==> src/rtl/branch_resolve_pkg.sv <==
// rtl/branch_resolve_pkg.sv - shared PC width, FSM state encodings and queue entry layout
`ifndef PC_SIZE
`define PC_SIZE 32
`endif

package branch_resolve_pkg;

  localparam int PC_SIZE = `PC_SIZE;

  typedef enum logic [1:0] {
    RS_IDLE     = 2'd0,
    RS_REDIRECT = 2'd1,
    RS_DRAIN    = 2'd2
  } rs_state_e;

  // One outstanding fetch prediction, oldest at the queue head.
  typedef struct packed {
    logic [PC_SIZE-1:0] pc;
    logic               taken;
    logic [PC_SIZE-1:0] target;
  } pred_entry_t;

endpackage

==> src/rtl/branch_resolve_if.sv <==
// rtl/branch_resolve_if.sv - fetch/EX handshake bundle for branch_resolve
interface branch_resolve_if
  import branch_resolve_pkg::*;
#(
  parameter int PC_W = PC_SIZE
);

  logic            pred_valid;
  logic [PC_W-1:0] pred_pc;
  logic            pred_taken;
  logic [PC_W-1:0] pred_target;
  logic            pred_ready;
  logic            res_valid;
  logic [PC_W-1:0] res_pc;
  logic            res_taken;
  logic [PC_W-1:0] res_target;
  logic            pc_sel;
  logic [PC_W-1:0] ex_pc;
  logic            flush;
  logic            busy;
  logic [31:0]     br_cnt;
  logic [31:0]     mis_cnt;
  logic            err;

  // Pipeline side: fetch pushes predictions, EX reports outcomes.
  modport master (
    output pred_valid, pred_pc, pred_taken, pred_target,
    output res_valid, res_pc, res_taken, res_target,
    input  pred_ready, pc_sel, ex_pc, flush, busy, br_cnt, mis_cnt, err
  );

  // Resolver side.
  modport slave (
    input  pred_valid, pred_pc, pred_taken, pred_target,
    input  res_valid, res_pc, res_taken, res_target,
    output pred_ready, pc_sel, ex_pc, flush, busy, br_cnt, mis_cnt, err
  );

endinterface

==> src/rtl/branch_resolve_pred_fifo.sv <==
// rtl/branch_resolve_pred_fifo.sv - in-order prediction tracking queue with bulk clear
module branch_resolve_pred_fifo #(
  parameter int DEPTH = 4,
  parameter int W     = 65
) (
  input  logic         clk,
  input  logic         rst,
  input  logic         push,
  input  logic [W-1:0] push_data,
  input  logic         pop,
  input  logic         clear,
  output logic [W-1:0] head,
  output logic         full,
  output logic         empty
);

  localparam int AW = $clog2(DEPTH);
  localparam int CW = AW + 1;

  logic [W-1:0]  mem [DEPTH];
  logic [AW-1:0] rd_ptr;
  logic [AW-1:0] wr_ptr;
  logic [CW-1:0] count;

  // Pointer/occupancy bookkeeping; clear wins so a squash empties the queue outright.
  always_ff @(posedge clk or posedge rst) begin
    if (rst) begin
      rd_ptr <= '0;
      wr_ptr <= '0;
      count  <= '0;
    end else if (clear) begin
      rd_ptr <= '0;
      wr_ptr <= '0;
      count  <= '0;
    end else begin
      if (push) wr_ptr <= wr_ptr + AW'(1);
      if (pop)  rd_ptr <= rd_ptr + AW'(1);
      if (push && !pop)      count <= count + CW'(1);
      else if (pop && !push) count <= count - CW'(1);
    end
  end

  // Entry storage; a push while full relies on the same-cycle pop vacating the head slot.
  always_ff @(posedge clk) begin
    if (push && !clear) mem[wr_ptr] <= push_data;
  end

  assign head  = mem[rd_ptr];
  assign full  = (count == CW'(DEPTH));
  assign empty = (count == '0);

endmodule

==> src/rtl/branch_resolve.sv <==
// rtl/branch_resolve.sv - compares EX outcomes with fetch predictions and drives redirect
module branch_resolve
  import branch_resolve_pkg::*;
#(
  parameter int PC_W      = PC_SIZE,
  parameter int DEPTH     = 4,
  parameter int DRAIN_CYC = 2
) (
  input logic             clk,
  input logic             rst,
  branch_resolve_if.slave bus
);

  localparam int DCW = $clog2(DRAIN_CYC + 1);

  typedef struct packed {
    logic [PC_W-1:0] pc;
    logic            taken;
    logic [PC_W-1:0] target;
  } entry_t;

  rs_state_e       state;
  logic [DCW-1:0]  drain_cnt;
  logic            pc_sel_q;
  logic            flush_q;
  logic            err_q;
  logic [PC_W-1:0] ex_pc_q;
  logic [31:0]     br_cnt_q;
  logic [31:0]     mis_cnt_q;

  entry_t          push_entry;
  entry_t          head;
  logic            fifo_full;
  logic            fifo_empty;
  logic            idle;
  logic            res_acc;
  logic            pred_ready_c;
  logic            push_acc;
  logic [PC_W-1:0] seq_pc;
  logic [PC_W-1:0] correct_next;
  logic            pc_mismatch;
  logic            mispredict;
  logic            redirect;
  logic            proto_err;

  assign idle         = (state == RS_IDLE);
  assign res_acc      = idle & bus.res_valid & ~fifo_empty;
  // A pop in the same cycle frees a slot, so a full queue can still take a push.
  assign pred_ready_c = idle & (~fifo_full | res_acc);
  assign push_acc     = bus.pred_valid & pred_ready_c;
  assign push_entry   = '{pc: bus.pred_pc, taken: bus.pred_taken, target: bus.pred_target};

  assign seq_pc       = bus.res_pc + PC_W'(4);
  assign correct_next = bus.res_taken ? bus.res_target : seq_pc;
  assign pc_mismatch  = (bus.res_pc != head.pc);
  assign mispredict   = (bus.res_taken != head.taken) |
                        (head.taken ? (head.target != correct_next) : (head.target != seq_pc));
  // A PC mismatch means the queue is out of step with EX; recover the same way as a mispredict.
  assign redirect     = res_acc & (mispredict | pc_mismatch);
  assign proto_err    = (idle & bus.res_valid & fifo_empty) | (res_acc & pc_mismatch);

  branch_resolve_pred_fifo #(
    .DEPTH(DEPTH),
    .W    ($bits(entry_t))
  ) u_fifo (
    .clk      (clk),
    .rst      (rst),
    .push     (push_acc & ~redirect),
    .push_data(push_entry),
    .pop      (res_acc),
    .clear    (redirect),
    .head     (head),
    .full     (fifo_full),
    .empty    (fifo_empty)
  );

  // Recovery FSM with registered redirect outputs, statistics and sticky error.
  always_ff @(posedge clk or posedge rst) begin
    if (rst) begin
      state     <= RS_IDLE;
      drain_cnt <= '0;
      pc_sel_q  <= 1'b0;
      flush_q   <= 1'b0;
      ex_pc_q   <= '0;
      br_cnt_q  <= '0;
      mis_cnt_q <= '0;
      err_q     <= 1'b0;
    end else begin
      pc_sel_q <= 1'b0;
      flush_q  <= 1'b0;
      if (res_acc && br_cnt_q != 32'hFFFF_FFFF) br_cnt_q <= br_cnt_q + 32'd1;
      if (proto_err) err_q <= 1'b1;
      case (state)
        RS_IDLE: begin
          if (redirect) begin
            state    <= RS_REDIRECT;
            pc_sel_q <= 1'b1;
            flush_q  <= 1'b1;
            ex_pc_q  <= correct_next;
            if (mis_cnt_q != 32'hFFFF_FFFF) mis_cnt_q <= mis_cnt_q + 32'd1;
          end
        end
        RS_REDIRECT: begin
          drain_cnt <= DCW'(DRAIN_CYC - 1);
          state     <= RS_DRAIN;
        end
        RS_DRAIN: begin
          if (drain_cnt == '0) state <= RS_IDLE;
          else                 drain_cnt <= drain_cnt - DCW'(1);
        end
        default: state <= RS_IDLE;
      endcase
    end
  end

  assign bus.pred_ready = pred_ready_c;
  assign bus.pc_sel     = pc_sel_q;
  assign bus.flush      = flush_q;
  assign bus.ex_pc      = ex_pc_q;
  assign bus.busy       = ~idle;
  assign bus.br_cnt     = br_cnt_q;
  assign bus.mis_cnt    = mis_cnt_q;
  assign bus.err        = err_q;

endmodule

==> src/flat_wrapper.sv <==
// flat-port wrapper written by rule: the top's interface ports become plain ports
module branch_resolve_flat import branch_resolve_pkg::*;
#(
  parameter int PC_W      = PC_SIZE,
  parameter int DEPTH     = 4,
  parameter int DRAIN_CYC = 2
)
  (clk, rst, bus_pred_valid, bus_pred_pc, bus_pred_taken, bus_pred_target, bus_res_valid, bus_res_pc, bus_res_taken, bus_res_target, bus_pred_ready, bus_pc_sel, bus_ex_pc, bus_flush, bus_busy, bus_br_cnt, bus_mis_cnt, bus_err);
  branch_resolve_if #(.PC_W(PC_W)) bus_i ();
  input logic clk;
  input logic rst;
  input wire logic [$bits(bus_i.pred_valid)-1:0] bus_pred_valid;
  input wire logic [$bits(bus_i.pred_pc)-1:0] bus_pred_pc;
  input wire logic [$bits(bus_i.pred_taken)-1:0] bus_pred_taken;
  input wire logic [$bits(bus_i.pred_target)-1:0] bus_pred_target;
  input wire logic [$bits(bus_i.res_valid)-1:0] bus_res_valid;
  input wire logic [$bits(bus_i.res_pc)-1:0] bus_res_pc;
  input wire logic [$bits(bus_i.res_taken)-1:0] bus_res_taken;
  input wire logic [$bits(bus_i.res_target)-1:0] bus_res_target;
  output wire logic [$bits(bus_i.pred_ready)-1:0] bus_pred_ready;
  output wire logic [$bits(bus_i.pc_sel)-1:0] bus_pc_sel;
  output wire logic [$bits(bus_i.ex_pc)-1:0] bus_ex_pc;
  output wire logic [$bits(bus_i.flush)-1:0] bus_flush;
  output wire logic [$bits(bus_i.busy)-1:0] bus_busy;
  output wire logic [$bits(bus_i.br_cnt)-1:0] bus_br_cnt;
  output wire logic [$bits(bus_i.mis_cnt)-1:0] bus_mis_cnt;
  output wire logic [$bits(bus_i.err)-1:0] bus_err;
  assign bus_i.pred_valid = bus_pred_valid;
  assign bus_i.pred_pc = bus_pred_pc;
  assign bus_i.pred_taken = bus_pred_taken;
  assign bus_i.pred_target = bus_pred_target;
  assign bus_i.res_valid = bus_res_valid;
  assign bus_i.res_pc = bus_res_pc;
  assign bus_i.res_taken = bus_res_taken;
  assign bus_i.res_target = bus_res_target;
  assign bus_pred_ready = bus_i.pred_ready;
  assign bus_pc_sel = bus_i.pc_sel;
  assign bus_ex_pc = bus_i.ex_pc;
  assign bus_flush = bus_i.flush;
  assign bus_busy = bus_i.busy;
  assign bus_br_cnt = bus_i.br_cnt;
  assign bus_mis_cnt = bus_i.mis_cnt;
  assign bus_err = bus_i.err;
  branch_resolve #(.PC_W(PC_W), .DEPTH(DEPTH), .DRAIN_CYC(DRAIN_CYC)) u_core (.clk(clk), .rst(rst), .bus(bus_i));
endmodule
==> config.mk <==
export PLATFORM = ihp-sg13g2
export DESIGN_NAME = branch_resolve_flat
export DESIGN_NICKNAME = d
export VERILOG_FILES = /design/src/rtl/branch_resolve_pkg.sv /design/src/rtl/branch_resolve_if.sv /design/src/rtl/branch_resolve_pred_fifo.sv /design/src/rtl/branch_resolve.sv /design/src/flat_wrapper.sv
export SDC_FILE = /design/constraint.sdc
export NUM_CORES = 1
export LEC_CHECK = 0
export ABC_CLOCK_PERIOD_IN_PS = 3100
export BUFFER_PORTS_ARGS = -buffer_cell sg13g2_buf_4
export CORE_MARGIN = 20
export CORE_UTILIZATION = 59
export DETAILED_ROUTE_END_ITERATION = 6
export PLACE_DENSITY = 0.83
export SETUP_SLACK_MARGIN = 0.15
export SYNTH_ARGS = -nofsm -noshare
export SYNTH_HDL_FRONTEND = slang
export SYNTH_SLANG_ARGS = --single-unit
==> constraint.sdc <==
create_clock -name clk -period 3.1 [get_ports clk]
set_input_delay 0.155 -clock clk [delete_from_list [all_inputs] [get_ports clk]]
set_output_delay 0.155 -clock clk [all_outputs]
set_load 0.01 [all_outputs]
After elaboration in Yosys (flattened, before gate mapping)
Memories as Yosys holds them, arrays and structs flattened. Index checks and enable logic that the tools add are counted.

Flip-flop bits (word level): 109. Memory bits (writable): 260. Output and inout bits: 101. Memories: 1. Bits of input ports: 134.

Memories: u_core.u_fifo.mem (words 4, width 65, read ports 1, clocked after memory_dff 0, wr ports 1, RTL line branch_resolve_pred_fifo.sv:20) `logic [W-1:0] mem [DEPTH];`.

Reduce and logical (&&, ||, !) cells: 18. Muxes and demuxes: 18. Equality and inequality tests: 12. Bitwise logic cells: 16. $add $sub $neg: 8.

Operators by type and width (number): $ne 32x32->1 (3); $add 32x1->32 const B (2); $ne 32x32->1 const B (2); $add 32x3->32 const B (1); $mux 32 (1); $mux 2 (7); $mux 3 (3); $and 1x1->1 (8); $pmux 2 s3 (1); $reduce_and 2->1 (3); $reduce_bool 2->1 (3); $mux 1 (5); $add 2x1->2 const B (2); $logic_and 1x1->1 (4); $logic_not 2->1 (2); $ne 2x2->1 const B (2); $not 1->1 (4); $or 1x1->1 (4); $pmux 2 s2 (1); $add 3x1->3 const B (1); $eq 3x3->1 const B (1); $logic_not 1->1 (3); $logic_not 3->1 (1); $reduce_and 3->1 (1); 7 further kinds (7).

Logic depth before layout (Yosys ltp)
Gate-level depths: netlist of run 1.

Word-level depth: 14. Gate-level depth with buffers: 18. Gate-level depth less buffers: 10.

Cells and area by module
From an unflattened synthesis of run 1, not the netlist that was laid out.

Cell total of the unflattened synthesis: 1553. Area total of the unflattened synthesis: 35229.9 µm².

Modules (own cells, without submodules): branch_resolve_pred_fifo (cells an instance 677, area each 21466.1 µm², instances 1); branch_resolve (cells an instance 876, area each 13763.8 µm², instances 1).

Worst setup path before layout of run 1
Ideal clock, no wire load.

Kind: input port to flip-flop. Start point: in bus_res_pc[11]. End point: mem u_core.u_fifo.mem[2][14]. Data required time: 2.978 ns. Setup slack: 0.851 ns. Cell stages on the path: 17. Arrival: 2.127 ns. Path buffers: 7. Setup time: 0.122 ns. Cells stage by stage: buf_2 -> nand4_1 -> buf_2 -> or3_1 -> buf_1 -> or4_1 -> buf_2 -> and2_1 -> or4_1 -> a22oi_1 -> and4_1 -> nand4_1 -> buf_4 -> a21oi_2 -> buf_16 -> buf_16 -> mux2_1.

Word-level cells in the longest chain between the ends: 12.

Ends and longest elaborated chain: from (decl) (RTL line flat_wrapper.sv:17) `input wire logic [$bits(bus_i.res_pc)-1:0] bus_res_pc;`; $add 32x3->32 (RTL line branch_resolve.sv:53) `assign seq_pc = bus.res_pc + PC_W'(4);`; $mux 32 (RTL line branch_resolve.sv:54) `assign correct_next = bus.res_taken ? bus.res_target : seq_pc;`; $ne 32x32->1 (RTL line branch_resolve.sv:57) `(head.taken ? (head.target != correct_next) : (head.target != seq_pc));`; $mux 1 (RTL line branch_resolve.sv:57); $or 1x1->1 (RTL line branch_resolve.sv:56) `assign mispredict = (bus.res_taken != head.taken) |`; $or 1x1->1 * (RTL line branch_resolve.sv:59) `assign redirect = res_acc & (mispredict | pc_mismatch);`; $and 1x1->1 * (RTL line branch_resolve.sv:59); $not 1->1 (RTL line branch_resolve.sv:68) `.push (push_acc & ~redirect),`; $and 1x1->1 (RTL line branch_resolve.sv:68); $logic_and 1x1->1 * (RTL line branch_resolve_pred_fifo.sv:45) `if (push && !clear) mem[wr_ptr] <= push_data;`; $mux 1 * (RTL line branch_resolve_pred_fifo.sv:45); $mux 1 (implied by the code) * (RTL line branch_resolve_pred_fifo.sv:45); to (decl) (RTL line branch_resolve_pred_fifo.sv:20).

Every way passes the cells marked *; elsewhere a longest branch is shown, timed or not.

Final worst setup path of run 1
Start point: reg u_core.u_fifo.rd_ptr[0]. End point: mem u_core.u_fifo.mem[2][40].

Word-level cells in the longest chain between the ends: 11.

Ends and longest elaborated chain: from (decl) (RTL line branch_resolve_pred_fifo.sv:21) `logic [AW-1:0] rd_ptr;`; from (signal assigned) (RTL line branch_resolve_pred_fifo.sv:37) `if (pop) rd_ptr <= rd_ptr + AW'(1);`; $mem_v2 4x65 *; $ne 32x32->1 (RTL line branch_resolve.sv:57); $mux 1 (RTL line branch_resolve.sv:57); $or 1x1->1 (RTL line branch_resolve.sv:56); $or 1x1->1 * (RTL line branch_resolve.sv:59); $and 1x1->1 * (RTL line branch_resolve.sv:59); $not 1->1 (RTL line branch_resolve.sv:68); $and 1x1->1 (RTL line branch_resolve.sv:68); $logic_and 1x1->1 * (RTL line branch_resolve_pred_fifo.sv:45); $mux 1 * (RTL line branch_resolve_pred_fifo.sv:45); $mux 1 (implied by the code) * (RTL line branch_resolve_pred_fifo.sv:45).

Marks and branches as above.

==> metrics.md, run 1 <==
| Metric | Value |
|---|---|
| HP Class | in -> reg |
| Post-DP HPWL | 58,000 um |
| Power Total | around 18 mW |
| Via count | roughly 13,000 |
| Cell variety after synth | 35 |
| Most frequent cell after synthesis | dfrbpq_1 |
| Max-slew headroom | 0.832 |
| Yosys top cell area share | 0.512 |
| Drt drc | 0 |
| Port Buffer Count | roughly 230 |
| Core area | approximately 58,000 um2 |
| Crit path kind | reg -> reg |
| WL final | slightly above 70,000 um |
| Clock Latency Late Sink | about 0.32 ns |
| RSZ-0062 raised after global routing | false |
| N_taps | 0 |
| Fin. Hold Viols | 0 |
| Synthesized area | roughly 35,000 um2 |
| Average size of a mapped cell | 23.7 um2 |
| Max-fanout violation count | 0 |
| Longest Clk Path Bufs | 3 |
| Largest stage delay, worst path | roughly 0.29 ns |
| Mapped Cells | between 1,000 and 1,500 |
| Final setup fails | 0 |
| Power Density | 424 nW/um2 |
| Fin area | approximately 42,000 um2 |
| DP Area | approximately 39,000 um2 |
| First-pass GRT wire length | about 110,000 um |
| Max VDD drop | roughly 5.7 mV |
| Post-route antenna net violation count | 0 |
| FMAX | approximately 0.36 GHz |
| Clock transition at path regs | roughly 0.030 ns |
| Cell breakdown of the critical path | buf_8 -> buf_2 -> mux4_1 -> nand2_1 -> nor2_1 -> a21oi_1 -> a22oi_1 -> and4_1 -> and4_1 -> nand4_1 -> buf_2 -> a21oi_2 -> buf_4 -> buf_2 -> mux2_1 |
| DRT iter0 DRCs | 815 |
| GR Overflow Total | 0 |
| # diodes | 0 |
| Ratio of cells with drive above 1 in the final layout | 0.174 |
| Crit path max fanout | 8 |
| Layout filler cell count | roughly 2,400 |
| CP required | 3.30 ns |
| Ports | 235 |
| Startpoint types | register |
| Run status | finished, final reports clean |
| Setup Skew | ~0.010 ns |
| Crit path DAT | approximately 3 ns |
| Static leakage | 1360 nW |
| CTS H-Tree Depth | 3 |
| Dominant synthesized flop cell | dfrbpq_1 |
| Vias per inst | approximately 6.3 |
| Final min period | approximately 2.8 ns |
| Crit path max-delay cell type | nand2_1 |
| Final nets | about 2,200 |
| CTS Sinks | ~370 |
| Number of buffers created by CTS | 56 |
| Largest net degree at the start of global routing | 9 |
| DIE HEIGHT | approximately 280 um |
| Yosys warns | 1 |
| Root buf cell | buf_8 |
| Final period util | 0.897 |
| Synth-to-Final Area Change | 18.5% |
| Yosys top cell by area | dfrbpq_1 |
| Placement Rows | 63 |
| Dominant cells by area after synthesis | dfrbpq_1, mux2_1, mux4_1 |
| Die Width | about 280 um |
| Initial antenna violation count | 0 |
| Synthesis-stage register bit count | around 370 |
| Crit-path most repeated cell | buf_2 |
| Max-cap check violation count | 0 |
| Post-detailed-route wirelength per cell | 35.2 um |
| Worst slew pin tran | about 0.42 ns |
| DR pass1 iterations | 5 |
| Register area share after synthesis | 0.512 |
| Initial Util | 0.606 |
| Routability cong. | roughly 0.56 |
| Critical Path Sink Type | register |
| Max Slew Vio Count | 0 |
| Die footprint | 81,000 um2 |
| Synth top cells by count | dfrbpq_1, mux2_1, xnor2_1 |
| CTS tree | built |
| Setup TNS | 0 ns |
| Vias in the first global route | around 13,000 |
| Tot GR Track Use | 0.114 |
==> cells by family (layout without fill, tap and decap cells) <==
group / Yosys count / count (layout) / share of synthesized area
mux: 365 / 365 / 0.225
xor+xnor: 168 / 168 / 0.0691
compound gates: 86 / 86 / 0.0240
buf+inv: 165 / 464 / 0.0791
other cells: 1 / 260 / 0.000206
flops: 369 / 369 / 0.512
simple gates: 333 / 333 / 0.0907
==> report_power, final <==
group | switching, mW | total, mW | internal, mW
clock network | 1.35 | 3.85 | 2.50
logic | 1.55 | 3.94 | 2.39
registers | 0.804 | 9.93 | 9.13
total | 3.71 | 17.7 | 14.0
==> worst max-delay path, delay by kind of cell, from the launching register on <==
family / cells / cell delay (ns)
compound gates: 3 / 0.33
buf+inv: 5 / 0.81
simple gates: 5 / 0.85
flops: 1 / 0.20
mux: 2 / 0.48
==> final timing paths <==
| kind | from | end | slack [ns] | cells past startpoint |
|---|---|---|---|---|
| max reg2reg | u_core.u_fifo.rd_ptr[0] | u_core.u_fifo.mem[2][40] | 0.32 | 15 |
| max in group asynchronous | rst | u_core.bus.br_cnt[15] | 2.03 | 6 |
| min in group asynchronous | rst | u_core.bus.mis_cnt[29] | 0.19 | 2 |
| max | u_core.u_fifo.rd_ptr[0] | u_core.u_fifo.mem[2][40] | 0.32 | 15 |
| min reg2reg | u_core.drain_cnt[1] | u_core.drain_cnt[1] | 0.29 | 2 |
| min | bus_pred_pc[21] | u_core.u_fifo.mem[3][54] | 0.04 | 2 |
==> metrics by stage <==
stage	utilization	std cells	hold WS, ns	worst slack [ns]
final	0.719	2045	0.0385	0.320
after global routing	0.719	2045	0.000405	0.152
after CTS	0.715	2032	0.00180	0.323
after detailed placement	0.673	1972	0.282	0.300
after global placement	0.673	1972	0.272	0.376
after floorplan	-	1746	0.260	0.851
==> layout make-up <==
cell class                      count  area, um2  area share
Tie cell                          260       1890      0.0451
Timing Repair Buffer              384       4880       0.117
Clock inverter                      1       5.44    0.000130
Inverter                           21        114     0.00273
Sequential cell                   369      18100       0.432
Multi-Input combinational cell    952      14400       0.345
Clock buffer                       58       2430      0.0582
==> layout by cell type, fill, tap and decap left out, drive strengths merged <==
| master | Yosys | layout |
|---|---|---|
| buf | 144 | 428 |
| dfrbpq | 369 | 369 |
| mux2 | 300 | 300 |
| tiehi | 1 | 260 |
| xnor2 | 128 | 128 |
| nand2 | 72 | 72 |
| mux4 | 65 | 65 |
| nand3 | 53 | 53 |
| o21ai | 49 | 49 |
| xor2 | 40 | 40 |
| nand4 | 37 | 37 |
| nor2 | 32 | 32 |
| and2 | 24 | 24 |
| nor4 | 24 | 24 |
| a21oi | 23 | 23 |
| inv | 21 | 22 |
| and3 | 19 | 19 |
| nand2b | 16 | 16 |
| and4 | 15 | 15 |
| dlygate4sd3 | 0 | 14 |
| nor3 | 13 | 13 |
| nor2b | 8 | 8 |
| a21o | 7 | 7 |
| nand3b | 6 | 6 |
| or2 | 6 | 6 |
| or4 | 5 | 5 |
| a22oi | 5 | 5 |
| or3 | 3 | 3 |
| a221oi | 2 | 2 |
==> per-layer routing <==
metal / track usage / vias to the layer above / routed length (um)
Metal5: 0 / - / 43
Metal4: 0.00534 / 5 / 3200
Metal3: 0.183 / 374 / 32300
Metal2: 0.280 / 6039 / 36400
Metal1: - / 6493 / -
==> what timing repair did <==
action	CTS	global route
setup buffers	0	0
hold endpoints to repair	1	18
resized for setup	0	3
endpoints found under the setup margin	0	28
hold buffers	1	13
==> registers in the layout, summed over array words and instances, names as in the netlist <==
signal	flops
u_core.bus.pc_sel	1
u_core.state	2
u_core.u_fifo.rd_ptr	2
u_core.bus.br_cnt	32
u_core.bus.err	1
u_core.u_fifo.mem	260
u_core.drain_cnt	2
u_core.u_fifo.count	3
u_core.u_fifo.wr_ptr	2
u_core.bus.ex_pc	32
u_core.bus.mis_cnt	32
No activity file was read; power rests on OpenSTA's default activity.
==> inputs of run 2 (changes only) <==
--- a/config.mk
+++ b/config.mk
@@ -11,6 +11,7 @@
 export CORE_UTILIZATION = 59
 export DETAILED_ROUTE_END_ITERATION = 6
 export PLACE_DENSITY = 0.83
+export RECOVER_POWER = 25
 export SETUP_SLACK_MARGIN = 0.15
 export SYNTH_ARGS = -nofsm -noshare
 export SYNTH_HDL_FRONTEND = slang
==> metrics.md, run 2 (same netlist as run 1, synthesis figures left out) <==
| Metric | Value |
|---|---|
| Initial Util | 0.606 (unchanged) |
| Final setup fails | 0 (unchanged) |
| FMAX | 0.358 GHz (-0.59%) |
| Initial antenna violation count | 0 (unchanged) |
| Power Density | 423 nW/um2 (-0.10%) |
| Placed cells | 1,972 (unchanged) |
| Run status | finished, final reports clean |
| CTS H-Tree Depth | 3 (unchanged) |
| CTS Sinks | 369 (unchanged) |
| Routability cong. | 0.562 (unchanged) |
| Setup ws final | 0.304 ns (-0.0166 ns) |
| Post-route antenna net violation count | 0 (unchanged) |
| Metal2 usage | 0.280 (unchanged) |
| Multi-input gate area | 14,400 um2 (unchanged) |
| Final min period | 2.80 ns (+0.0166 ns) |
| Worst slew pin tran | 0.422 ns (+0.000195 ns) |
| DR pass1 iterations | 5 (unchanged) |
| Number of buffers created by CTS | 56 (unchanged) |
| Die footprint | 81,000 um2 (unchanged) |
| Max Slew Vio Count | 0 (unchanged) |
| Drt drc | 0 (unchanged) |
| Grt Metal3 use | 0.183 (unchanged) |
| Layout filler cell count | 2,405 (+0.75%) |
| Max reg flops | 260 (unchanged) |
| Ratio of cells with drive above 1 in the final layout | 0.146 (-0.0274) |
| GR Overflow Total | 0 (unchanged) |
| Via count | 12,900 (+0.046%) |
| Crit path DAT | 2.99 ns (about the same) |
| Pre-CTS setup slack | 0.300 ns (unchanged) |
| # diodes | 0 (unchanged) |
| First-pass GRT wire length | 106,000 um (unchanged) |
| Placement Rows | 63 (unchanged) |
| WL final | 72,000 um (about the same) |
| Clock Latency Late Sink | 0.32 ns (about the same) |
| Longest Clk Path Bufs | 3 (unchanged) |
| Critical Path Sink Type | register |
| Core area | 58,200 um2 (unchanged) |
| Static leakage | 1360 nW (about the same) |
| Ports | 235 (unchanged) |
| Reg area | 18,100 um2 (unchanged) |
| Final period util | 0.902 (+0.00537) |
| CP required | 3.30 ns (about the same) |
| Max VDD drop | 6.16 mV (+8.4%) |
| Most crowded layer after global routing | Metal2 |
| Setup Skew | 0.0119 ns (+0.00140 ns) |
| Port Buffer Count | 234 (unchanged) |
| Largest net degree at the start of global routing | 9 (unchanged) |
| DRT iter0 DRCs | 791 (-2.9%) |
| Commonest non-fill, non-tap cell in the layout | dfrbpq_1 |
| Vias per inst | 6.32 (about the same) |
| DIE HEIGHT | 285 um (unchanged) |
| Crit path kind | reg -> reg |
| Global Route Metal4 Usage | 0.00534 (unchanged) |
| Max-fanout violation count | 0 (unchanged) |
| Post-DP HPWL | 58,000 um (unchanged) |
| Utilization after layout | 0.715 (-0.00318) |
| Startpoint types | register |
| Tot GR Track Use | 0.114 (unchanged) |
| Max-slew headroom | 0.832 (about the same) |
| Max-cap check violation count | 0 (unchanged) |
| Post-detailed-route wirelength per cell | 35.2 um (about the same) |
| Post-CTS Setup Inserts | 0 (unchanged) |
| Fin. Hold Viols | 0 (unchanged) |
| Vias in the first global route | 13,400 (unchanged) |
| Final Non-Filler Cells | 2,045 (unchanged) |
| HP Class | in -> reg |
| Most flop-heavy register | u_core.u_fifo.mem |
| Most frequent cells in the layout | dfrbpq_1, mux2_1, tiehi |
| Die Width | 285 um (unchanged) |
| N_taps | 0 (unchanged) |
| CTS tree | built |
| RSZ-0062 raised after global routing | false |
| Crit path max fanout | 8 (unchanged) |
| Root buf cell | buf_8 |
| Final nets | 2,178 (unchanged) |
| Synth-to-Final Area Change | 18.0% |
| Setup TNS | 0 ns (unchanged) |
| Clock transition at path regs | 0.03 ns (about the same) |
[run 2: cell types whose count changed in the layout (fill, tap and decap cells not counted), sizes merged]
cell,delta
buf,-29
dlygate4sd2,+29
[run 2: what timing repair did]
action	CTS	global route
hold buffers	1	13
gates resized for setup	0	3
endpoints found under the setup margin	0	28
hold endpoints to repair	1	18
[run 2: layout make-up]
| type | count | share of cell area |
|---|---|---|
| Multi-Input combinational cell | 952 | 0.346 |
| Clock buffer | 58 | 0.0585 |
| Inverter | 21 | 0.00275 |
| Timing Repair Buffer | 384 | 0.113 |
| Tie cell | 260 | 0.0453 |
| Sequential cell | 369 | 0.434 |
| Clock inverter | 1 | 0.000131 |
[run 2: critical path: stages, from the launching register on]
cell	delay, ns
dfrbpq_1	0.20
buf_2	0.16
buf_2	0.21
mux4_1	0.31
xnor2_1	0.12
nand4_1	0.13
nor4_1	0.18
nand2_1	0.18
nor4_1	0.20
nand4_1	0.14
buf_2	0.15
a21oi_2	0.12
buf_4	0.17
buf_2	0.19
mux2_1	0.20
[run 2: report_power, final]
group,switching [mW],internal (mW)
sequential,0.786,9.13
clock,1.35,2.50
combinational,1.55,2.30
total,3.69,13.9
[run 2: path summary, 6_finish.rpt]
check                                   startpoint                        to  slack [ns]  cells past startpoint
setup / recovery           u_core.u_fifo.rd_ptr[0]  u_core.u_fifo.mem[2][40]        0.30                     14
hold / removal                     bus_pred_pc[21]  u_core.u_fifo.mem[3][54]        0.04                      2
setup reg to reg           u_core.u_fifo.rd_ptr[0]  u_core.u_fifo.mem[2][40]        0.30                     14
hold reg to reg             u_core.bus.mis_cnt[27]    u_core.bus.mis_cnt[27]        0.28                      1
max in group asynchronous                      rst     u_core.bus.br_cnt[15]        1.81                      6
min in group asynchronous                      rst    u_core.bus.mis_cnt[29]        0.33                      2
[run 2: metrics by stage]
| step | area, um2 | power [mW] | hold slack, ns |
|---|---|---|---|
| floorplan | 37200 | 12.8 | 0.260 |
| global placement | 39100 | 13.7 | 0.272 |
| detailed placement | 39100 | 13.9 | 0.282 |
| CTS | 41600 | 17.7 | 0.00180 |
| global route | 41600 | 18.2 | 0.000405 |
| finish | 41600 | 17.6 | 0.0356 |
[run 2: layer usage]
layer / routed length, um / vias to the layer above
Metal1: - / 6489
Metal3: 32200 / 357
Metal5: 1 / -
Metal2: 36700 / 6069
Metal4: 3050 / 2
==> inputs of run 3 (changes only) <==
--- a/config.mk
+++ b/config.mk
@@ -5,12 +5,13 @@
 export SDC_FILE = /design/constraint.sdc
 export NUM_CORES = 1
 export LEC_CHECK = 0
-export ABC_CLOCK_PERIOD_IN_PS = 3100
+export ABC_CLOCK_PERIOD_IN_PS = 3540
 export BUFFER_PORTS_ARGS = -buffer_cell sg13g2_buf_4
 export CORE_MARGIN = 20
-export CORE_UTILIZATION = 59
+export CORE_UTILIZATION = 63
 export DETAILED_ROUTE_END_ITERATION = 6
-export PLACE_DENSITY = 0.83
+export MAX_ROUTING_LAYER = Metal4
+export PLACE_DENSITY = 0.87
 export RECOVER_POWER = 25
 export SETUP_SLACK_MARGIN = 0.15
 export SYNTH_ARGS = -nofsm -noshare
==> constraint.sdc (replaced) <==
create_clock -name clk -period 3.54 [get_ports clk]
set_input_delay 0.177 -clock clk [delete_from_list [all_inputs] [get_ports clk]]
set_output_delay 0.177 -clock clk [all_outputs]
set_load 0.01 [all_outputs]
==> metrics.md, run 3 (same netlist as run 1, synthesis figures left out) <==
| Metric | Value |
|---|---|
| Run status | finished, final reports clean |
| Setup TNS | 0 ns (unchanged) |
| Max-cap check violation count | 0 (unchanged) |
| CTS Sinks | 369 (unchanged) |
| Routability cong. | 0.705 (+25%) |
| Vias per inst | 6.34 (+0.31%) |
| Largest net degree at the start of global routing | 9 (unchanged) |
| Power Density | 374 nW/um2 (-12%) |
| Post-CTS Setup Inserts | 0 (unchanged) |
| DRT iter0 DRCs | 718 (-9.2%) |
| Hold_buf cts | 0 (-1) |
| Die Width | 277 um (-2.8%) |
| Cell breakdown of the critical path | buf_4 -> buf_2 -> mux4_1 -> xnor2_1 -> nand4_1 -> nor4_1 -> nand2_1 -> nor4_1 -> nand4_1 -> buf_4 -> a21oi_2 -> buf_2 -> buf_1 -> mux2_1 |
| Max reg flops | 260 (unchanged) |
| FMAX | 0.316 GHz (-12%) |
| Max Slew Vio Count | 0 (unchanged) |
| Crit path kind | reg -> reg |
| Final min period | 3.17 ns (+0.369 ns) |
| Core area | 54,500 um2 (-6.4%) |
| Post-DP HPWL | 56,800 um (-2.1%) |
| N_taps | 0 (unchanged) |
| Ratio of cells with drive above 1 in the final layout | 0.126 (-0.0199) |
| Crit path max fanout | 8 (unchanged) |
| CTS H-Tree Depth | 3 (unchanged) |
| Utilization after layout | 0.755 (+0.0395) |
| Static leakage | 1170 nW (-14%) |
| Largest stage delay, worst path | 0.29 ns (-0.02 ns) |
| CTS tree | built |
| WHS | 0.0558 ns (+0.0203 ns) |
| Setup Skew | 0.00983 ns (-0.00205 ns) |
| Crit path DAT | 3.37 ns (+0.38 ns) |
| Worst slew pin tran | 0.380 ns (-0.0424 ns) |
| Commonest non-fill, non-tap cell in the layout | dfrbpq_1 |
| Most frequent cells in the layout | dfrbpq_1, mux2_1, tiehi |
| DIE HEIGHT | 277 um (-2.8%) |
| Resize count post-CTS | 0 (unchanged) |
| Synth-to-Final Area Change | 16.5% |
| Max-fanout violation count | 0 (unchanged) |
| Fin. Hold Viols | 0 (unchanged) |
| First-pass GRT wire length | 106,000 um (+0.52%) |
| Final period util | 0.894 (-0.00791) |
| Via count | 12,800 (-0.62%) |
| Clock transition at path regs | 0.03 ns (about the same) |
| Final nets | 2,159 (-0.87%) |
| RSZ-0062 raised after global routing | false |
| Clock Latency Late Sink | 0.33 ns (about the same) |
| Placement Rows | 61 (-3.2%) |
| Top Family by Delay on Critical Path | buffers and inverters |
| Port Buffer Count | 234 (unchanged) |
| Crit path max-delay cell type | dfrbpq_1 |
| Post-route antenna net violation count | 0 (unchanged) |
| Worst path buffer plus inverter count | 5 (unchanged) |
| WL final | 71,600 um (-0.53%) |
| # diodes | 0 (unchanged) |
| Critical Path Sink Type | register |
| Most flop-heavy register | u_core.u_fifo.mem |
| Vias in the first global route | 13,500 (+0.57%) |
| Die footprint | 76,500 um2 (-5.5%) |
| Initial Util | 0.648 (+0.0415) |
| Tot GR Track Use | 0.167 (+0.0522) |
| Layout filler cell count | 2,074 (-14%) |
| Post-detailed-route wirelength per cell | 35.3 um (+0.40%) |
| GR Overflow Total | 0 (unchanged) |
| Startpoint types | register |
| Max VDD drop | 5.94 mV (-3.5%) |
| Initial antenna violation count | 0 (unchanged) |
| CP required | 3.74 ns (+0.44 ns) |
| DR pass1 iterations | 5 (unchanged) |
| Root buf cell | buf_8 |
| Ports | 235 (unchanged) |
| Drt drc | 0 (unchanged) |
| Max-slew headroom | 0.848 (+0.0169) |
| Longest Clk Path Bufs | 3 (unchanged) |
| Final setup fails | 0 (unchanged) |
| Number of buffers created by CTS | 56 (unchanged) |
| HP Class | in -> reg |
-- run 3: cell types whose count changed in the layout (fill, tap and decap cells not counted), sizes merged --
cell	change
dlygate4sd3	-14
buf	-3
dlygate4sd2	-2
-- run 3: cell type report --
cell class | instances | area, um2 | area share
clock inverters | 1 | 5.44 | 0.000132
clock buffers | 58 | 2430 | 0.0592
inverters | 21 | 114 | 0.00278
flip-flops and latches | 369 | 18100 | 0.440
repair buffers | 365 | 4180 | 0.102
tie cells | 260 | 1890 | 0.0459
multi-input cells | 952 | 14400 | 0.350
-- run 3: where the power goes --
part           switching, mW  internal, mW
combinational           1.36          1.96
sequential             0.683          7.99
clock                   1.18          2.19
-- run 3: worst paths after layout --
| check | slack (ns) | end | cells after the start | start |
|---|---|---|---|---|
| setup / recovery | 0.37 | u_core.u_fifo.mem[3][12] | 14 | u_core.u_fifo.rd_ptr[0] |
| hold / removal | 0.06 | u_core.u_fifo.mem[2][5] | 2 | bus_pred_target[5] |
| setup reg to reg | 0.37 | u_core.u_fifo.mem[3][12] | 14 | u_core.u_fifo.rd_ptr[0] |
| hold reg to reg | 0.28 | u_core.bus.mis_cnt[5] | 1 | u_core.bus.mis_cnt[5] |
| max in group asynchronous | 2.15 | u_core.bus.ex_pc[28] | 6 | rst |
| min in group asynchronous | 0.31 | u_core.bus.br_cnt[31] | 2 | rst |
-- run 3: routing by layer --
metal | part of all wire | vias up | track usage | routed length (um)
Metal1 | - | 6452 | - | -
Metal2 | 0.52 | 5954 | 0.297 | 37100
Metal3 | 0.44 | 431 | 0.190 | 31500
Metal4 | 0.042 | 0 | 0.00650 | 3010
Metal5 | 0 | - | - | 0
-- run 3: through the flow --
step | power [mW] | area (um2) | setup slack, ns | instances
detailed placement | 12.1 | 38900 | 0.111 | 1963
floorplan | 11.2 | 37200 | 1.27 | 1746
global route | 15.9 | 41100 | 0.228 | 2026
CTS | 15.5 | 41400 | 0.261 | 2022
finish | 15.4 | 41100 | 0.375 | 2026
global placement | 11.9 | 38900 | 0.181 | 1963
-- run 3: worst reg2reg max path, delay by kind of cell, from the launching register on --
| kind | cells | stage delay [ns] |
|---|---|---|
| buf+inv | 5 | 1.06 |
| simple gates | 5 | 0.96 |
| mux | 2 | 0.52 |
| flops | 1 | 0.29 |
| xor+xnor | 1 | 0.13 |
| compound gates | 1 | 0.09 |
